## config.mk

```make
export PLATFORM = ihp-sg13g2
export DESIGN_NAME = interrupt_controller_flat
export DESIGN_NICKNAME = d
export VERILOG_FILES = /design/src/rtl/interrupt_controller_pkg.sv /design/src/rtl/interrupt_controller_if.sv /design/src/rtl/interrupt_controller_arbiter.sv /design/src/rtl/interrupt_controller.sv /design/src/flat_wrapper.sv
export SDC_FILE = /design/constraint.sdc
export NUM_CORES = 1
export LEC_CHECK = 0
export ABC_AREA = 0
export BUFFER_PORTS_ARGS = -buffer_cell sg13g2_buf_2
export CORE_ASPECT_RATIO = 0.7
export CORE_UTILIZATION = 50
export DETAILED_ROUTE_END_ITERATION = 8
export PLACE_DENSITY_LB_ADDON = 0.25
export SYNTH_ARGS = -nofsm -noshare
export SYNTH_HDL_FRONTEND = slang
export SYNTH_SLANG_ARGS = --single-unit
```

## constraint.sdc

```tcl
create_clock -name clk -period 1.4 [get_ports clk]
set_input_delay 0.28 -clock clk [delete_from_list [all_inputs] [get_ports clk]]
set_output_delay 0.28 -clock clk [all_outputs]
set_load 0.02 [all_outputs]
```

## src/rtl/interrupt_controller_pkg.sv

```systemverilog
// Shared types and constants for the 8051 interrupt controller.
// Optional two-level nesting by IP is enabled with the INT_PRIO_EN macro.
package int_ctrl_pkg;

  typedef enum logic [1:0] {
    IDLE    = 2'd0,
    PUSH_LO = 2'd1,
    PUSH_HI = 2'd2,
    LOAD    = 2'd3
  } state_t;

  localparam int         IE_EA_BIT      = 7;
  localparam logic [7:0] VEC_BASE_DEF   = 8'h03;
  localparam logic [7:0] VEC_STRIDE_DEF = 8'h08;
  localparam logic       LVL_LO         = 1'b0;
  localparam logic       LVL_HI         = 1'b1;

  // Vector arithmetic deliberately wraps at 8 bits; callers zero-extend.
  function automatic logic [7:0] vec_addr(input logic [7:0] idx,
                                          input logic [7:0] base,
                                          input logic [7:0] stride);
    return base + idx * stride;
  endfunction

endpackage

```

## src/rtl/interrupt_controller_if.sv

```systemverilog
// Bus between the interrupt controller and the peripherals / SFRs / PC datapath.
// master = interrupt controller, slave = surrounding core.
interface interrupt_controller_if #(
  parameter int N_SRC = 5
);
  logic [N_SRC-1:0] irq;
  logic [7:0]       ie;
  logic [N_SRC-1:0] ip;
  logic             insn_boundary;
  logic             reti;
  logic [15:0]      pc_in;
  logic             stack_wr;
  logic [7:0]       stack_data;
  logic             pc_load;
  logic [15:0]      pc_vec;
  logic [N_SRC-1:0] int_ack;
  logic [1:0]       in_service;
  logic             busy;

  modport master (
    input  irq, ie, ip, insn_boundary, reti, pc_in,
    output stack_wr, stack_data, pc_load, pc_vec, int_ack, in_service, busy
  );

  modport slave (
    output irq, ie, ip, insn_boundary, reti, pc_in,
    input  stack_wr, stack_data, pc_load, pc_vec, int_ack, in_service, busy
  );
endinterface

```

## src/rtl/interrupt_controller_arbiter.sv

```systemverilog
// Combinational fixed-priority picker: lowest set request index wins.
module int_prio_arbiter #(
  parameter int N  = 5,
  parameter int IW = (N > 1) ? $clog2(N) : 1
) (
  input  logic [N-1:0]  req_i,
  output logic [N-1:0]  grant_o,
  output logic [IW-1:0] idx_o,
  output logic          valid_o
);

  // Scan from the top so the lowest requesting index is written last.
  always_comb begin
    grant_o = '0;
    idx_o   = '0;
    valid_o = 1'b0;
    for (int i = N - 1; i >= 0; i--) begin
      if (req_i[i]) begin
        grant_o    = '0;
        grant_o[i] = 1'b1;
        idx_o      = IW'(i);
        valid_o    = 1'b1;
      end else begin
        valid_o = valid_o;
      end
    end
  end

endmodule

```

## src/rtl/interrupt_controller.sv

```systemverilog
// 8051 interrupt scheduler: arbitration, PC push (PCL then PCH), vector load, in-service tracking.
// Define INT_PRIO_EN for two-level nesting by IP; otherwise IP is ignored and nothing nests.
module interrupt_controller
  import int_ctrl_pkg::*;
#(
  parameter int         N_SRC      = 5,
  parameter logic [7:0] VEC_BASE   = VEC_BASE_DEF,
  parameter logic [7:0] VEC_STRIDE = VEC_STRIDE_DEF
) (
  input logic                    clk,
  input logic                    rst,
  interrupt_controller_if.master bus
);

  localparam int IW = (N_SRC > 1) ? $clog2(N_SRC) : 1;

  state_t           state_q, state_d;
  logic [IW-1:0]    idx_q, idx_d;
  logic [N_SRC-1:0] oh_q, oh_d;
  logic             lvl_q, lvl_d;
  logic [15:0]      pc_q, pc_d;
  logic [1:0]       in_service_q, in_service_d;
  logic             stack_wr_q, stack_wr_d;
  logic [7:0]       stack_data_q, stack_data_d;
  logic             pc_load_q, pc_load_d;
  logic [15:0]      pc_vec_q, pc_vec_d;
  logic [N_SRC-1:0] int_ack_q, int_ack_d;
  logic             busy_q, busy_d;

  logic [N_SRC-1:0] eligible_s, hi_s, lo_s, hi_grant_s, lo_grant_s, cand_oh_s;
  logic [IW-1:0]    hi_idx_s, lo_idx_s, cand_idx_s;
  logic             hi_any_s, lo_any_s, cand_valid_s, cand_lvl_s, accept_s;
  logic             unused_s;

  assign eligible_s = bus.irq & bus.ie[N_SRC-1:0] & {N_SRC{bus.ie[IE_EA_BIT]}};
  assign unused_s   = ^{bus.ie, bus.ip};

`ifdef INT_PRIO_EN
  assign hi_s = eligible_s & bus.ip;
  assign lo_s = eligible_s & ~bus.ip;
`else
  assign hi_s = '0;
  assign lo_s = eligible_s;
`endif

  int_prio_arbiter #(.N(N_SRC), .IW(IW)) u_arb_hi (
    .req_i   (hi_s),
    .grant_o (hi_grant_s),
    .idx_o   (hi_idx_s),
    .valid_o (hi_any_s)
  );

  int_prio_arbiter #(.N(N_SRC), .IW(IW)) u_arb_lo (
    .req_i   (lo_s),
    .grant_o (lo_grant_s),
    .idx_o   (lo_idx_s),
    .valid_o (lo_any_s)
  );

  // Candidate selection: an active level masks itself and everything below it.
  always_comb begin
    cand_valid_s = 1'b0;
    cand_idx_s   = '0;
    cand_oh_s    = '0;
    cand_lvl_s   = LVL_LO;
    if (in_service_q[LVL_HI]) begin
      cand_valid_s = 1'b0;
    end else if (hi_any_s) begin
      cand_valid_s = 1'b1;
      cand_idx_s   = hi_idx_s;
      cand_oh_s    = hi_grant_s;
      cand_lvl_s   = LVL_HI;
    end else if (in_service_q[LVL_LO]) begin
      cand_valid_s = 1'b0;
    end else if (lo_any_s) begin
      cand_valid_s = 1'b1;
      cand_idx_s   = lo_idx_s;
      cand_oh_s    = lo_grant_s;
      cand_lvl_s   = LVL_LO;
    end else begin
      cand_valid_s = 1'b0;
    end
  end

  // A RETI in the same cycle blocks acceptance so one instruction runs after it.
  assign accept_s = (state_q == IDLE) && bus.insn_boundary && !bus.reti && cand_valid_s;

  // Sequencer next state and the per-state actions (registered below).
  always_comb begin
    state_d      = state_q;
    idx_d        = idx_q;
    oh_d         = oh_q;
    lvl_d        = lvl_q;
    pc_d         = pc_q;
    stack_wr_d   = 1'b0;
    stack_data_d = stack_data_q;
    pc_load_d    = 1'b0;
    pc_vec_d     = pc_vec_q;
    int_ack_d    = '0;
    case (state_q)
      IDLE: begin
        if (accept_s) begin
          state_d = PUSH_LO;
          idx_d   = cand_idx_s;
          oh_d    = cand_oh_s;
          lvl_d   = cand_lvl_s;
          pc_d    = bus.pc_in;
        end else begin
          state_d = IDLE;
        end
      end
      PUSH_LO: begin
        state_d      = PUSH_HI;
        stack_wr_d   = 1'b1;
        stack_data_d = pc_q[7:0];
      end
      PUSH_HI: begin
        state_d      = LOAD;
        stack_wr_d   = 1'b1;
        stack_data_d = pc_q[15:8];
      end
      LOAD: begin
        state_d   = IDLE;
        pc_load_d = 1'b1;
        pc_vec_d  = {8'h00, vec_addr(8'(idx_q), VEC_BASE, VEC_STRIDE)};
        int_ack_d = oh_q;
      end
      default: begin
        state_d = IDLE;
      end
    endcase
    busy_d = (state_d != IDLE);
  end

  // In-service levels: RETI retires the highest active level, LOAD marks the new one.
  always_comb begin
    in_service_d = in_service_q;
    if (bus.reti) begin
      if (in_service_q[LVL_HI]) begin
        in_service_d[LVL_HI] = 1'b0;
      end else begin
        in_service_d[LVL_LO] = 1'b0;
      end
    end else begin
      in_service_d = in_service_q;
    end
    if (state_q == LOAD) begin
      in_service_d[lvl_q] = 1'b1;
    end else begin
      in_service_d = in_service_d;
    end
`ifndef INT_PRIO_EN
    in_service_d[LVL_HI] = 1'b0;
`endif
  end

  // State, latched request context and registered outputs.
  always_ff @(posedge clk) begin
    if (rst) begin
      state_q      <= IDLE;
      idx_q        <= '0;
      oh_q         <= '0;
      lvl_q        <= LVL_LO;
      pc_q         <= 16'h0000;
      in_service_q <= 2'b00;
      stack_wr_q   <= 1'b0;
      stack_data_q <= 8'h00;
      pc_load_q    <= 1'b0;
      pc_vec_q     <= 16'h0000;
      int_ack_q    <= '0;
      busy_q       <= 1'b0;
    end else begin
      state_q      <= state_d;
      idx_q        <= idx_d;
      oh_q         <= oh_d;
      lvl_q        <= lvl_d;
      pc_q         <= pc_d;
      in_service_q <= in_service_d;
      stack_wr_q   <= stack_wr_d;
      stack_data_q <= stack_data_d;
      pc_load_q    <= pc_load_d;
      pc_vec_q     <= pc_vec_d;
      int_ack_q    <= int_ack_d;
      busy_q       <= busy_d;
    end
  end

  assign bus.stack_wr   = stack_wr_q;
  assign bus.stack_data = stack_data_q;
  assign bus.pc_load    = pc_load_q;
  assign bus.pc_vec     = pc_vec_q;
  assign bus.int_ack    = int_ack_q;
  assign bus.in_service = in_service_q;
  assign bus.busy       = busy_q;

endmodule
```

## src/flat_wrapper.sv

```systemverilog
// flat-port wrapper written by rule: the top's interface ports become plain ports
module interrupt_controller_flat import int_ctrl_pkg::*;
#(
  parameter int         N_SRC      = 5,
  parameter logic [7:0] VEC_BASE   = VEC_BASE_DEF,
  parameter logic [7:0] VEC_STRIDE = VEC_STRIDE_DEF
)
  (clk, rst, bus_irq, bus_ie, bus_ip, bus_insn_boundary, bus_reti, bus_pc_in, bus_stack_wr, bus_stack_data, bus_pc_load, bus_pc_vec, bus_int_ack, bus_in_service, bus_busy);
  interrupt_controller_if #(.N_SRC(N_SRC)) bus_i ();
  input logic clk;
  input logic rst;
  input wire logic [$bits(bus_i.irq)-1:0] bus_irq;
  input wire logic [$bits(bus_i.ie)-1:0] bus_ie;
  input wire logic [$bits(bus_i.ip)-1:0] bus_ip;
  input wire logic [$bits(bus_i.insn_boundary)-1:0] bus_insn_boundary;
  input wire logic [$bits(bus_i.reti)-1:0] bus_reti;
  input wire logic [$bits(bus_i.pc_in)-1:0] bus_pc_in;
  output wire logic [$bits(bus_i.stack_wr)-1:0] bus_stack_wr;
  output wire logic [$bits(bus_i.stack_data)-1:0] bus_stack_data;
  output wire logic [$bits(bus_i.pc_load)-1:0] bus_pc_load;
  output wire logic [$bits(bus_i.pc_vec)-1:0] bus_pc_vec;
  output wire logic [$bits(bus_i.int_ack)-1:0] bus_int_ack;
  output wire logic [$bits(bus_i.in_service)-1:0] bus_in_service;
  output wire logic [$bits(bus_i.busy)-1:0] bus_busy;
  assign bus_i.irq = bus_irq;
  assign bus_i.ie = bus_ie;
  assign bus_i.ip = bus_ip;
  assign bus_i.insn_boundary = bus_insn_boundary;
  assign bus_i.reti = bus_reti;
  assign bus_i.pc_in = bus_pc_in;
  assign bus_stack_wr = bus_i.stack_wr;
  assign bus_stack_data = bus_i.stack_data;
  assign bus_pc_load = bus_i.pc_load;
  assign bus_pc_vec = bus_i.pc_vec;
  assign bus_int_ack = bus_i.int_ack;
  assign bus_in_service = bus_i.in_service;
  assign bus_busy = bus_i.busy;
  interrupt_controller #(.N_SRC(N_SRC), .VEC_BASE(VEC_BASE), .VEC_STRIDE(VEC_STRIDE)) u_core (.clk(clk), .rst(rst), .bus(bus_i));
endmodule
```

[Yosys cells after proc, flatten, opt, wreduce, memory -nomap -nowiden]
Cells that the tools add are included.
Word-level totals
  flip-flop bits (word level): 51
  input bits: 38
  output and inout bits: 34
  logic and storage cells: 60
Operators by class
  add/subtract/negate cells: 1
  equal/unequal tests: 3
  muxes and demuxes: 32
  bitwise operators: 3
  reductions and logical operators: 10
Operators with widths (number)
  $mux 5: 8
  $mux 3: 8
  $pmux 8 s2: 1
  $mux 1: 14
  $and 5x5->5: 2
  $pmux 2 s4: 1
  $add 2x6->7 const A: 1
  $eq 2x2->1 const B: 2
  $reduce_bool 2->1: 2
  $reduce_or 2->1: 2
  $logic_and 1x1->1: 3
  $eq 2x1->1 const B: 1
  $logic_not 2->1: 1
  $reduce_and 2->1: 1
  $logic_not 1->1: 1
  $not 1->1: 1

[Longest topological paths before layout]
Gate-level depths: netlist (run 1).
  word-level depth: 14
  gate-level depth with buffers: 6
  depth with buffers taken out: 4

[Hierarchy]
Synthesis (run 1) repeated with hierarchy kept, for this count alone.
Second synthesis, totals
  cells, all modules: 274
  area, all modules: 4368.8 µm²
Modules (own cells, without submodules)
  interrupt_controller: times used 1, cells an instance 246, area an instance 4118.4 µm², seq. area each 2302.5 µm²
  int_prio_arbiter: times used 2, cells an instance 14, area an instance 125.2 µm², seq. area each 0.0 µm²

[Least setup slack after synthesis (run 1)]
Ideal clock, no wire load.
  path kind: in2reg
  start: in bus_ie[3]
  end: reg u_core.pc_q[10]
  library setup time: 0.122 ns
  data arrival time: 0.929 ns
  required time: 1.278 ns
  setup slack: 0.349 ns
  stages on the path: 6
  buffers on the path: 2
  cells stage by stage: nand2_1 > nand4_1 > and4_1 > buf_8 > buf_16 > mux2_1
On the way
  word-level cells in the longest chain between the ends: 11
RTL lines
  start: declaration: RTL line flat_wrapper.sv:13  | input wire logic [$bits(bus_i.ie)-1:0] bus_ie;
  $and 5x5->5 (2 in a row): RTL line interrupt_controller.sv:35  | assign eligible_s = bus.irq & bus.ie[N_SRC-1:0] & {N_SRC{bus.ie[IE_EA_BIT]}};
  $mux 1 (4 in a row): RTL line interrupt_controller_arbiter.sv:18  | if (req_i[i]) begin
  $mux 1: RTL line interrupt_controller.sv:75  | end else if (lo_any_s) begin
  $mux 1: RTL line interrupt_controller.sv:73  | end else if (in_service_q[LVL_LO]) begin
  $mux 1: RTL line interrupt_controller.sv:66  | if (in_service_q[LVL_HI]) begin
  $logic_and 1x1->1: RTL line interrupt_controller.sv:86  | assign accept_s = (state_q == IDLE) && bus.insn_boundary && !bus.reti && cand_valid_s;
  $reduce_and 2->1 (no source line)
  end signal: assignment: RTL line interrupt_controller.sv:177  | pc_q <= pc_d;
  end: declaration: RTL line interrupt_controller.sv:21  | logic [15:0] pc_q, pc_d;
Every way passes these cells.
A chain may end at the register's enable or synchronous reset.

[Worst setup path after layout (run 1)]
  start: reg u_core.in_service_q[0], in the netlist u_core.bus.in_service[0]
  end: reg u_core.pc_q[15]
On the way
  word-level cells in the longest chain between the ends: 4
RTL lines
  start: declaration: RTL line interrupt_controller.sv:22  | logic [1:0] in_service_q, in_service_d;
  start signal: assignment: RTL line interrupt_controller.sv:178  | in_service_q <= in_service_d;
  $mux 1: RTL line interrupt_controller.sv:73
  $mux 1: RTL line interrupt_controller.sv:66
  $logic_and 1x1->1: RTL line interrupt_controller.sv:86
  $reduce_and 2->1 (no source line)
Every way passes these cells.

==> summary.txt, run 1 <==
Route
  – DR vias/cell: 4.819
  – Drt first pass iters: 4
  – DRC errors left: 0
  – 1st-iter DRT viols: 72
  – ANT nets after route: 0
  – Total routed wirelength: 6.595 mm
  – DR vias: 1542
  – Wire per inst: 20.61 um

Logic synthesis
  – Count of warnings emitted by yosys: 1
  – Area leader, netlist: dfrbpq_1
  – Top cells by count, synth: dfrbpq_1 (45), nor2b_1 (43), buf_1 (22)
  – Synth area leaders: dfrbpq_1 (57%), nor2b_1 (10%), mux2_1 (6.5%)
  – Post-synthesis sequential area ratio: 56.54%
  – Synth Instances: 209
  – Most frequent cell after synthesis: dfrbpq_1
  – Ys flop type: dfrbpq_1
  – Post-synth top area share: 56.54%
  – Yosys cell types: 23
  – Cell Area, Synth: 0.003899 mm2
  – Number of storage elements in the synthesis netlist: 45
  – Mean Syn Cell Area: 18.66 um2

CTS
  – CTS root buffer: buf_4
  – Num CTS Buffers: 9
  – Worst-path clk slew: 40 ps
  – Post-CTS setup buffers: 0
  – Hold_buf cts: 0
  – CTS tree: done
  – Clock buffer depth: 2
  – TritonCTS sink count: 45
  – Post-cts sizing count: 0
  – Clock Latency Late Sink: 230 ps
  – Htree depth: 3

STA
  – Tcrit/Tclk final: 82.20%
  – RSZ-0062 raised after global routing: false
  – Endpoints failing hold: 0
  – Pins Over Slew Limit: 0
  – Hold_ws: 260.3 ps
  – Setup WS post-layout: 249.2 ps
  – Relative slew slack: 80.81%
  – Least-Margin Pin Slew: 481.2 ps
  – Max-fanout violation count: 0
  – Layout Skew: 2.864 ps
  – Final setup fails: 0
  – Minimum clock period: 1151 ps
  – Fmax: 869.0 MHz
  – Setup TNS: 0 ps

Floorplanning
  – Core area: 0.007550 mm2
  – Die H: 108.9 um
  – # IOs: 72
  – Initial Util: 51.65%
  – Die X-Extent: 140.6 um
  – Row count: 19
  – N_taps: 0
  – Die area: 0.01530 mm2

Placed design
  – Gpl congestion: 0.5037
  – Dpl ws: 89.92 ps
  – Post-DP Area: 0.004679 mm2
  – Port buffer count: 52
  – HPWL after detailed placement: 5.375 mm

Setup path
  – Worst r2r src: u_core.bus.in_service[0]
  – Flop2flop setup slack: 250 ps
  – Critical-path maximum fanout: 8
  – Slowest-stage cell, CP: and4_1
  – CP Data Required Time: 1510 ps
  – Arrival time at the worst endpoint: 1260 ps
  – Critical path type: reg -> reg
  – Startpoint Class: flop
  – CP cell instances: nor2b_1, and4_1, buf_2, mux2_2
  – CP peak stage delay: 350 ps
  – Launch point of the worst path: u_core.bus.in_service[0]
  – Crit end category: flop

Worst hold path
  – Hold Crit Class: in -> reg
  – Hold Startpoint: bus_reti

Power
  – Cell Pwr Density: 509.2 mW/mm2
  – Maximum vdd drop: 3.705 mV
  – LEAKAGE: 191.1 nW

Final layout
  – # diodes: 0
  – Synthesis-to-layout area growth: 23.78%
  – Nets: 357
  – Final Instance Area: 0.004826 mm2
  – Share of post-route cells with drive strength above 1: 23.44%
  – Final core occ: 63.93%

Outcome
  – Run status: finished clean

GRT
  – Total track usage: 6.100%
  – First-pass GRT wire length: 10.32 mm
  – Largest net degree at the start of global routing: 9
  – Vias in the first global route: 1689
  – Total grt overflow: 0
  – Initial antenna violation count: 0

Run
  – Max-Cap Viols: 0
==> worst paths after layout <==
path                               to  cells past startpoint
min reg2reg     u_core.bus.int_ack[1]                      1
min          u_core.bus.in_service[0]                      3
max                   u_core.pc_q[15]                      4
max reg2reg           u_core.pc_q[15]                      4
==> cells by family after synthesis <==
family	after synthesis	share of synthesized area, %
multiplexers	23	11.12
AO/OA/AOI/OAI	27	6.693
buffers and inverters	28	6.422
flip-flops	45	56.54
other	2	0.3723
AND/OR/NAND/NOR	84	18.85
==> critical path: cells and delay by family, from the launching register on <==
family	cells	cell delay (ps)
AND/OR/NAND/NOR	2	490
multiplexers	1	180
buffers and inverters	1	160
flip-flops	1	210
==> flip-flops by register name, indices dropped and copies added, names as in the netlist <==
| signal | count |
|---|---|
| u_core.bus.busy | 1 |
| u_core.pc_q | 16 |
| u_core.bus.int_ack | 5 |
| u_core.state_q | 1 |
| u_core.oh_q | 5 |
| u_core.bus.stack_wr | 1 |
| u_core.bus.in_service | 1 |
| u_core.bus.pc_load | 1 |
| u_core.bus.pc_vec | 4 |
| u_core.bus.stack_data | 8 |
| u_core.idx_q | 2 |
==> through the flow <==
step	power (mW)	instances
after global placement	1.966	308
after floorplan	1.923	264
after global routing	2.539	320
after detailed placement	1.969	308
after CTS	2.469	320
final	2.458	320
==> placed cells by master (no fill, tap or decap), types with 2 or more instances in the layout <==
master / Yosys / layout
nand3_1: 4 / 4
mux2_2: 9 / 9
tielo: 1 / 12
buf_2: 0 / 55
buf_4: 0 / 9
dfrbpq_1: 45 / 45
inv_1: 4 / 7
buf_1: 22 / 12
a21oi_1: 17 / 17
nand4_1: 3 / 3
a22oi_1: 9 / 9
nand2b_1: 2 / 2
nor2b_1: 43 / 43
nor2_1: 6 / 6
nand2_1: 17 / 17
and2_1: 5 / 5
mux2_1: 14 / 14
tiehi: 1 / 45
==> area by class of cell <==
class / instances / area [um2]
Fill cell: 400 / 2723
Timing Repair Buffer: 68 / 609.6
Tie cell: 57 / 413.7
Inverter: 4 / 21.77
Clock inverter: 3 / 16.33
Clock buffer: 9 / 130.6
Multi-Input combinational cell: 134 / 1430
Sequential cell: 45 / 2205
==> routing by layer <==
metal	share of wire (%)	track usage [%]	wire length (um)	up-vias
Metal1	-	-	-	889
Metal4	0.47	0	31	0
Metal3	46	10.50	3050	9
Metal2	53	14.29	3513	644
Metal5	0	0	0	-
==> where the power goes <==
| group | internal (mW) | total [mW] | switching (mW) |
|---|---|---|---|
| Clock | 0.242 | 0.508 | 0.266 |
| Sequential | 1.77 | 1.78 | 0.00920 |
| Combinational | 0.0794 | 0.174 | 0.0948 |
| Total | 2.09 | 2.46 | 0.370 |
(Power assumes the default switching activity.)
==> inputs of run 2 (changes only) <==
- clock period: 1.4 -> 1.1 ns (I/O delays scaled with it)
==> summary.txt, run 2 (synthesized netlist as in run 1, its figures left out) <==
Outcome
  – Run status: finished clean

Floorplanning
  – Initial Util: 51.65%
  – Core area: 0.007550 mm2
  – # IOs: 72
  – Die X-Extent: 140.6 um
  – N_taps: 0
  – Row count: 19
  – Die H: 108.9 um
  – Die area: 0.01530 mm2

Setup path
  – Startpoint Class: flop
  – CP peak stage delay: 280 ps
  – CP Data Required Time: 1210 ps
  – Critical-path maximum fanout: 6
  – Critical path type: reg -> reg
  – CP top delay family: simple AND/OR/NAND/NOR gates
  – Arrival time at the worst endpoint: 1130 ps
  – FF-to-FF path depth: 4
  – Crit end category: flop
  – Crit path buf inv count: 1
  – CP cell instances: nor2_1, and4_2, buf_2, mux2_2
  – Flop2flop setup slack: 90 ps
  – WP depth: 4
  – Slowest-stage cell, CP: and4_2

Power
  – Cell Pwr Density: 628.8 mW/mm2
  – Internal power: 2.674 mW
  – Sw frac: 15.21%
  – LEAKAGE: 180.5 nW
  – Clk pwr share: 20.5%
  – Combinational share of power: 7.9%
  – Flop pwr share: 71.6%
  – Sw power: 0.4798 mW
  – Maximum vdd drop: 6.655 mV

STA
  – Pins Over Slew Limit: 0
  – Layout Skew: 3.388 ps
  – RSZ-0062 raised after global routing: false
  – Minimum clock period: 1014 ps
  – Setup TNS: 0 ps
  – Final setup fails: 0
  – Max-fanout violation count: 0
  – Relative slew slack: 91.31%
  – Tcrit/Tclk final: 92.21%
  – Endpoints failing hold: 0
  – Least-Margin Pin Slew: 217.8 ps
  – Fmax: 985.9 MHz

Final layout
  – Most flop-heavy register: u_core.pc_q
  – Most frequent cells in the layout: buf_2 (57), dfrbpq_1 (45), tiehi (45), nor2b_1 (42), buf_1 (33)
  – Largest register FFs: 16
  – Share of post-route cells with drive strength above 1: 23.26%
  – Nets: 381
  – # diodes: 0
  – Most common library cell in the layout ignoring fill and taps: buf_2
  – Final Non-Filler Cells: 344
  – Final core occ: 66.45%
  – Synthesis-to-layout area growth: 28.66%

Run
  – Max-Cap Viols: 0

CTS
  – CTS root buffer: buf_4
  – Worst-path clk slew: 40 ps
  – Clock buffer depth: 2
  – Hold_buf cts: 0
  – Clock Latency Late Sink: 230 ps
  – Num CTS Buffers: 9
  – CTS tree: done
  – Htree depth: 3
  – TritonCTS sink count: 45

Route
  – DRC errors left: 0
  – Total routed wirelength: 6.763 mm
  – 1st-iter DRT viols: 65
  – Drt first pass iters: 4
  – DR vias/cell: 4.613
  – Wire per inst: 19.66 um
  – ANT nets after route: 0
  – DR vias: 1587

GRT
  – Vias in the first global route: 1726
  – First-pass GRT wire length: 10.71 mm
  – Total track usage: 6.290%
  – Largest net degree at the start of global routing: 9
  – Initial antenna violation count: 0
  – Total grt overflow: 0

Placed design
  – Placed Instances: 327
  – HPWL after detailed placement: 5.564 mm
  – Port buffer count: 52
  – Gpl congestion: 0.5035

Worst hold path
  – Hold Crit Class: in -> reg
  – Hold Path Depth: 3
[run 2: changes by cell type in the layout (fill, tap and decap cells not counted), sizes merged]
cell  change
buf      +24
[run 2: final cells by class]
cell class                      count  area [um2]
Inverter                            4       21.77
Sequential cell                    45        2205
Timing Repair Buffer               92       794.7
Tie cell                           57       413.7
Fill cell                         406        2533
Multi-Input combinational cell    134        1435
Clock buffer                        9       130.6
Clock inverter                      3       16.33
[run 2: tightest hold or removal path, cell delays in order]
cell and delay, ps:
buf_2 60, nand2b_1 70, a21oi_1 60
[run 2: per-stage QoR]
step / instance area, um2 / hold slack [ps] / power (mW) / worst slack [ps]
after detailed placement: 4819 / 267.7 / 2.522 / -123.8
final: 5017 / 207.5 / 3.154 / 85.73
after floorplan: 4298 / 252.3 / 2.447 / 109.2
after global placement: 4819 / 262.7 / 2.517 / -108.1
after CTS: 4966 / 201.3 / 3.159 / 7.590
after global routing: 5017 / 204.8 / 3.257 / 25.72
[run 2: timing repair]
action                     in CTS  in global routing
setup endpoints to repair       0                 20
setup buffers                   0                  5
gates resized for setup         0                  3
[run 2: worst paths after layout]
kind	to	start
setup / recovery	u_core.idx_q[0]	u_core.state_q[0]
hold / removal	u_core.bus.in_service[0]	bus_reti
setup reg to reg	u_core.idx_q[0]	u_core.state_q[0]
hold reg to reg	u_core.bus.int_ack[0]	u_core.oh_q[0]
[run 2: power groups by stage]
stage / clock network [mW] / registers (mW) / logic, mW
floorplan: 0 / 2.29 / 0.157
global placement: 0 / 2.28 / 0.232
detailed placement: 0 / 2.29 / 0.237
CTS: 0.665 / 2.26 / 0.238
global route: 0.725 / 2.26 / 0.276
finish: 0.647 / 2.26 / 0.250
[run 2: metal layers]
metal	track usage [%]	vias up	routed length [um]
Metal5	0	-	0
Metal4	0	0	29
Metal3	11.03	8	3224
Metal2	14.47	645	3509
Metal1	-	934	-
==> inputs of run 3 (changes only) <==
- CORE_MARGIN: not set -> 30
==> summary.txt, run 3 (synthesized netlist as in run 1, its figures left out) <==
Setup path
  – FF-to-FF path depth: 4
  – Flop2flop setup slack: 110 ps
  – Critical path type: reg -> reg
  – Startpoint Class: flop
  – Crit end category: flop
  – Critical-path maximum fanout: 7
  – Worst r2r src: u_core.state_q[0]
  – Arrival time at the worst endpoint: 1100 ps
  – Critical Path Sink: u_core.pc_q[4]
  – CP Data Required Time: 1210 ps
  – Reg2Reg Capture Point: u_core.pc_q[4]
  – Launch point of the worst path: u_core.state_q[0]

STA
  – Setup TNS: 0 ps
  – Fmax: 1008 MHz
  – Least-Margin Pin Slew: 225.2 ps
  – Final setup fails: 0
  – Relative slew slack: 91.02%
  – RSZ-0062 raised after global routing: false
  – Max-fanout violation count: 0
  – Layout Skew: 6.114 ps
  – Endpoints failing hold: 0
  – Pins Over Slew Limit: 0
  – Tcrit/Tclk final: 90.15%
  – Minimum clock period: 991.6 ps

GRT
  – Total grt overflow: 0
  – Vias in the first global route: 1843
  – First-pass GRT wire length: 11.69 mm
  – Largest net degree at the start of global routing: 9
  – Initial antenna violation count: 0
  – Total track usage: 4.955%

Power
  – Cell Pwr Density: 630.4 mW/mm2
  – Design Power: 3.158 mW
  – Sw power: 0.4859 mW
  – Internal power: 2.672 mW
  – Clk pwr share: 20.7%
  – Combinational share of power: 7.8%
  – LEAKAGE: 180.6 nW
  – Sw frac: 15.39%
  – Maximum vdd drop: 5.743 mV
  – Flop pwr share: 71.5%

Final layout
  – Most flop-heavy register: u_core.pc_q
  – Final Instance Area: 0.005010 mm2
  – Most common library cell in the layout ignoring fill and taps: buf_2
  – Synthesis-to-layout area growth: 28.48%
  – Share of post-route cells with drive strength above 1: 23.10%
  – Largest register FFs: 16
  – # diodes: 0
  – Nets: 379
  – Fillers: 392
  – Most frequent cells in the layout: buf_2 (56), dfrbpq_1 (45), tiehi (45), nor2b_1 (43), buf_1 (30)
  – Final Non-Filler Cells: 342

Floorplanning
  – Die area: 0.02216 mm2
  – Die X-Extent: 165.6 um
  – N_taps: 0
  – Initial Util: 51.65%
  – Core area: 0.007550 mm2
  – # IOs: 72
  – Row count: 19
  – Die H: 133.9 um

Outcome
  – Run status: finished clean

CTS
  – CTS tree: done
  – Worst-path clk slew: 40 ps
  – Clock Latency Late Sink: 230 ps
  – Htree depth: 3
  – Clock buffer depth: 2
  – Num CTS Buffers: 9
  – Hold_buf cts: 0
  – TritonCTS sink count: 45
  – CTS root buffer: buf_4

Route
  – DR vias: 1591
  – DRC errors left: 0
  – 1st-iter DRT viols: 47
  – Wire per inst: 22.85 um
  – ANT nets after route: 0
  – DR vias/cell: 4.652
  – Total routed wirelength: 7.813 mm
  – Drt first pass iters: 4

Placed design
  – Gpl congestion: 0.5464
  – Placed Instances: 328
  – HPWL after detailed placement: 6.547 mm
  – Post-DP Area: 0.004846 mm2
  – Port buffer count: 52

Worst hold path
  – Hold Path Depth: 3
  – Hold Crit Class: in -> reg

Run
  – Max-Cap Viols: 0
-- run 3: cell types whose count changed in the layout (fill, tap and decap cells not counted), sizes merged --
cell / previous run / this run
buf: 101 / 99
-- run 3: worst max-delay path, stage by stage, from the launching register on --
cell      delay, ps
dfrbpq_1        180
nor2_1          120
and4_1          240
buf_4           160
mux2_2          180
-- run 3: repair_timing --
| item | in CTS | in global routing |
|---|---|---|
| endpoints found under the setup margin | 0 | 2 |
| endpoints found under the hold margin | 0 | 0 |
| resized for setup | 0 | 0 |
| setup buffers | 0 | 2 |
-- run 3: layer usage --
metal	track usage, %	wire, um
Metal3	9.084	3862
Metal2	10.89	3942
Metal4	0	7
Metal5	0	0
-- run 3: how the worst min path moves through the flow --
stage / from / to / slack, ps
finish: bus_reti / u_core.bus.in_service[0] / 200
global route: bus_reti / u_core.bus.in_service[0] / 180
CTS: bus_reti / u_core.bus.in_service[0] / 190
detailed placement: u_core.oh_q[3] / u_core.bus.int_ack[3] / 260
global placement: u_core.oh_q[2] / u_core.bus.int_ack[2] / 260
floorplan: u_core.oh_q[0] / u_core.bus.int_ack[0] / 250
-- run 3: power groups by stage --
stage / registers, mW / logic [mW] / clock network, mW
2_1_floorplan: 2.29 / 0.157 / 0
3_3_place_gp: 2.28 / 0.236 / 0
3_5_place_dp: 2.29 / 0.240 / 0
4_1_cts: 2.26 / 0.241 / 0.669
5_1_grt: 2.26 / 0.274 / 0.721
6_report: 2.26 / 0.248 / 0.653
-- run 3: layout make-up --
| cell class | instances | area, um2 | share of cell area [%] |
|---|---|---|---|
| flip-flops and latches | 45 | 2205 | 44.01 |
| multi-input cells | 134 | 1430 | 28.54 |
| clock buffers | 9 | 130.6 | 2.608 |
| tie cells | 57 | 413.7 | 8.258 |
| inverters | 4 | 21.77 | 0.4346 |
| repair buffers | 90 | 792.9 | 15.83 |
| clock inverters | 3 | 16.33 | 0.3260 |
-- run 3: stage by stage --
stage	worst slack, ps	hold slack [ps]	util [%]
floorplan	109.2	252.3	-
global placement	-51.25	258.7	64.10
detailed placement	-72.60	259.7	64.19
CTS	48.22	194.7	66.14
global route	13.55	183.1	66.35
finish	108.4	199.4	66.35
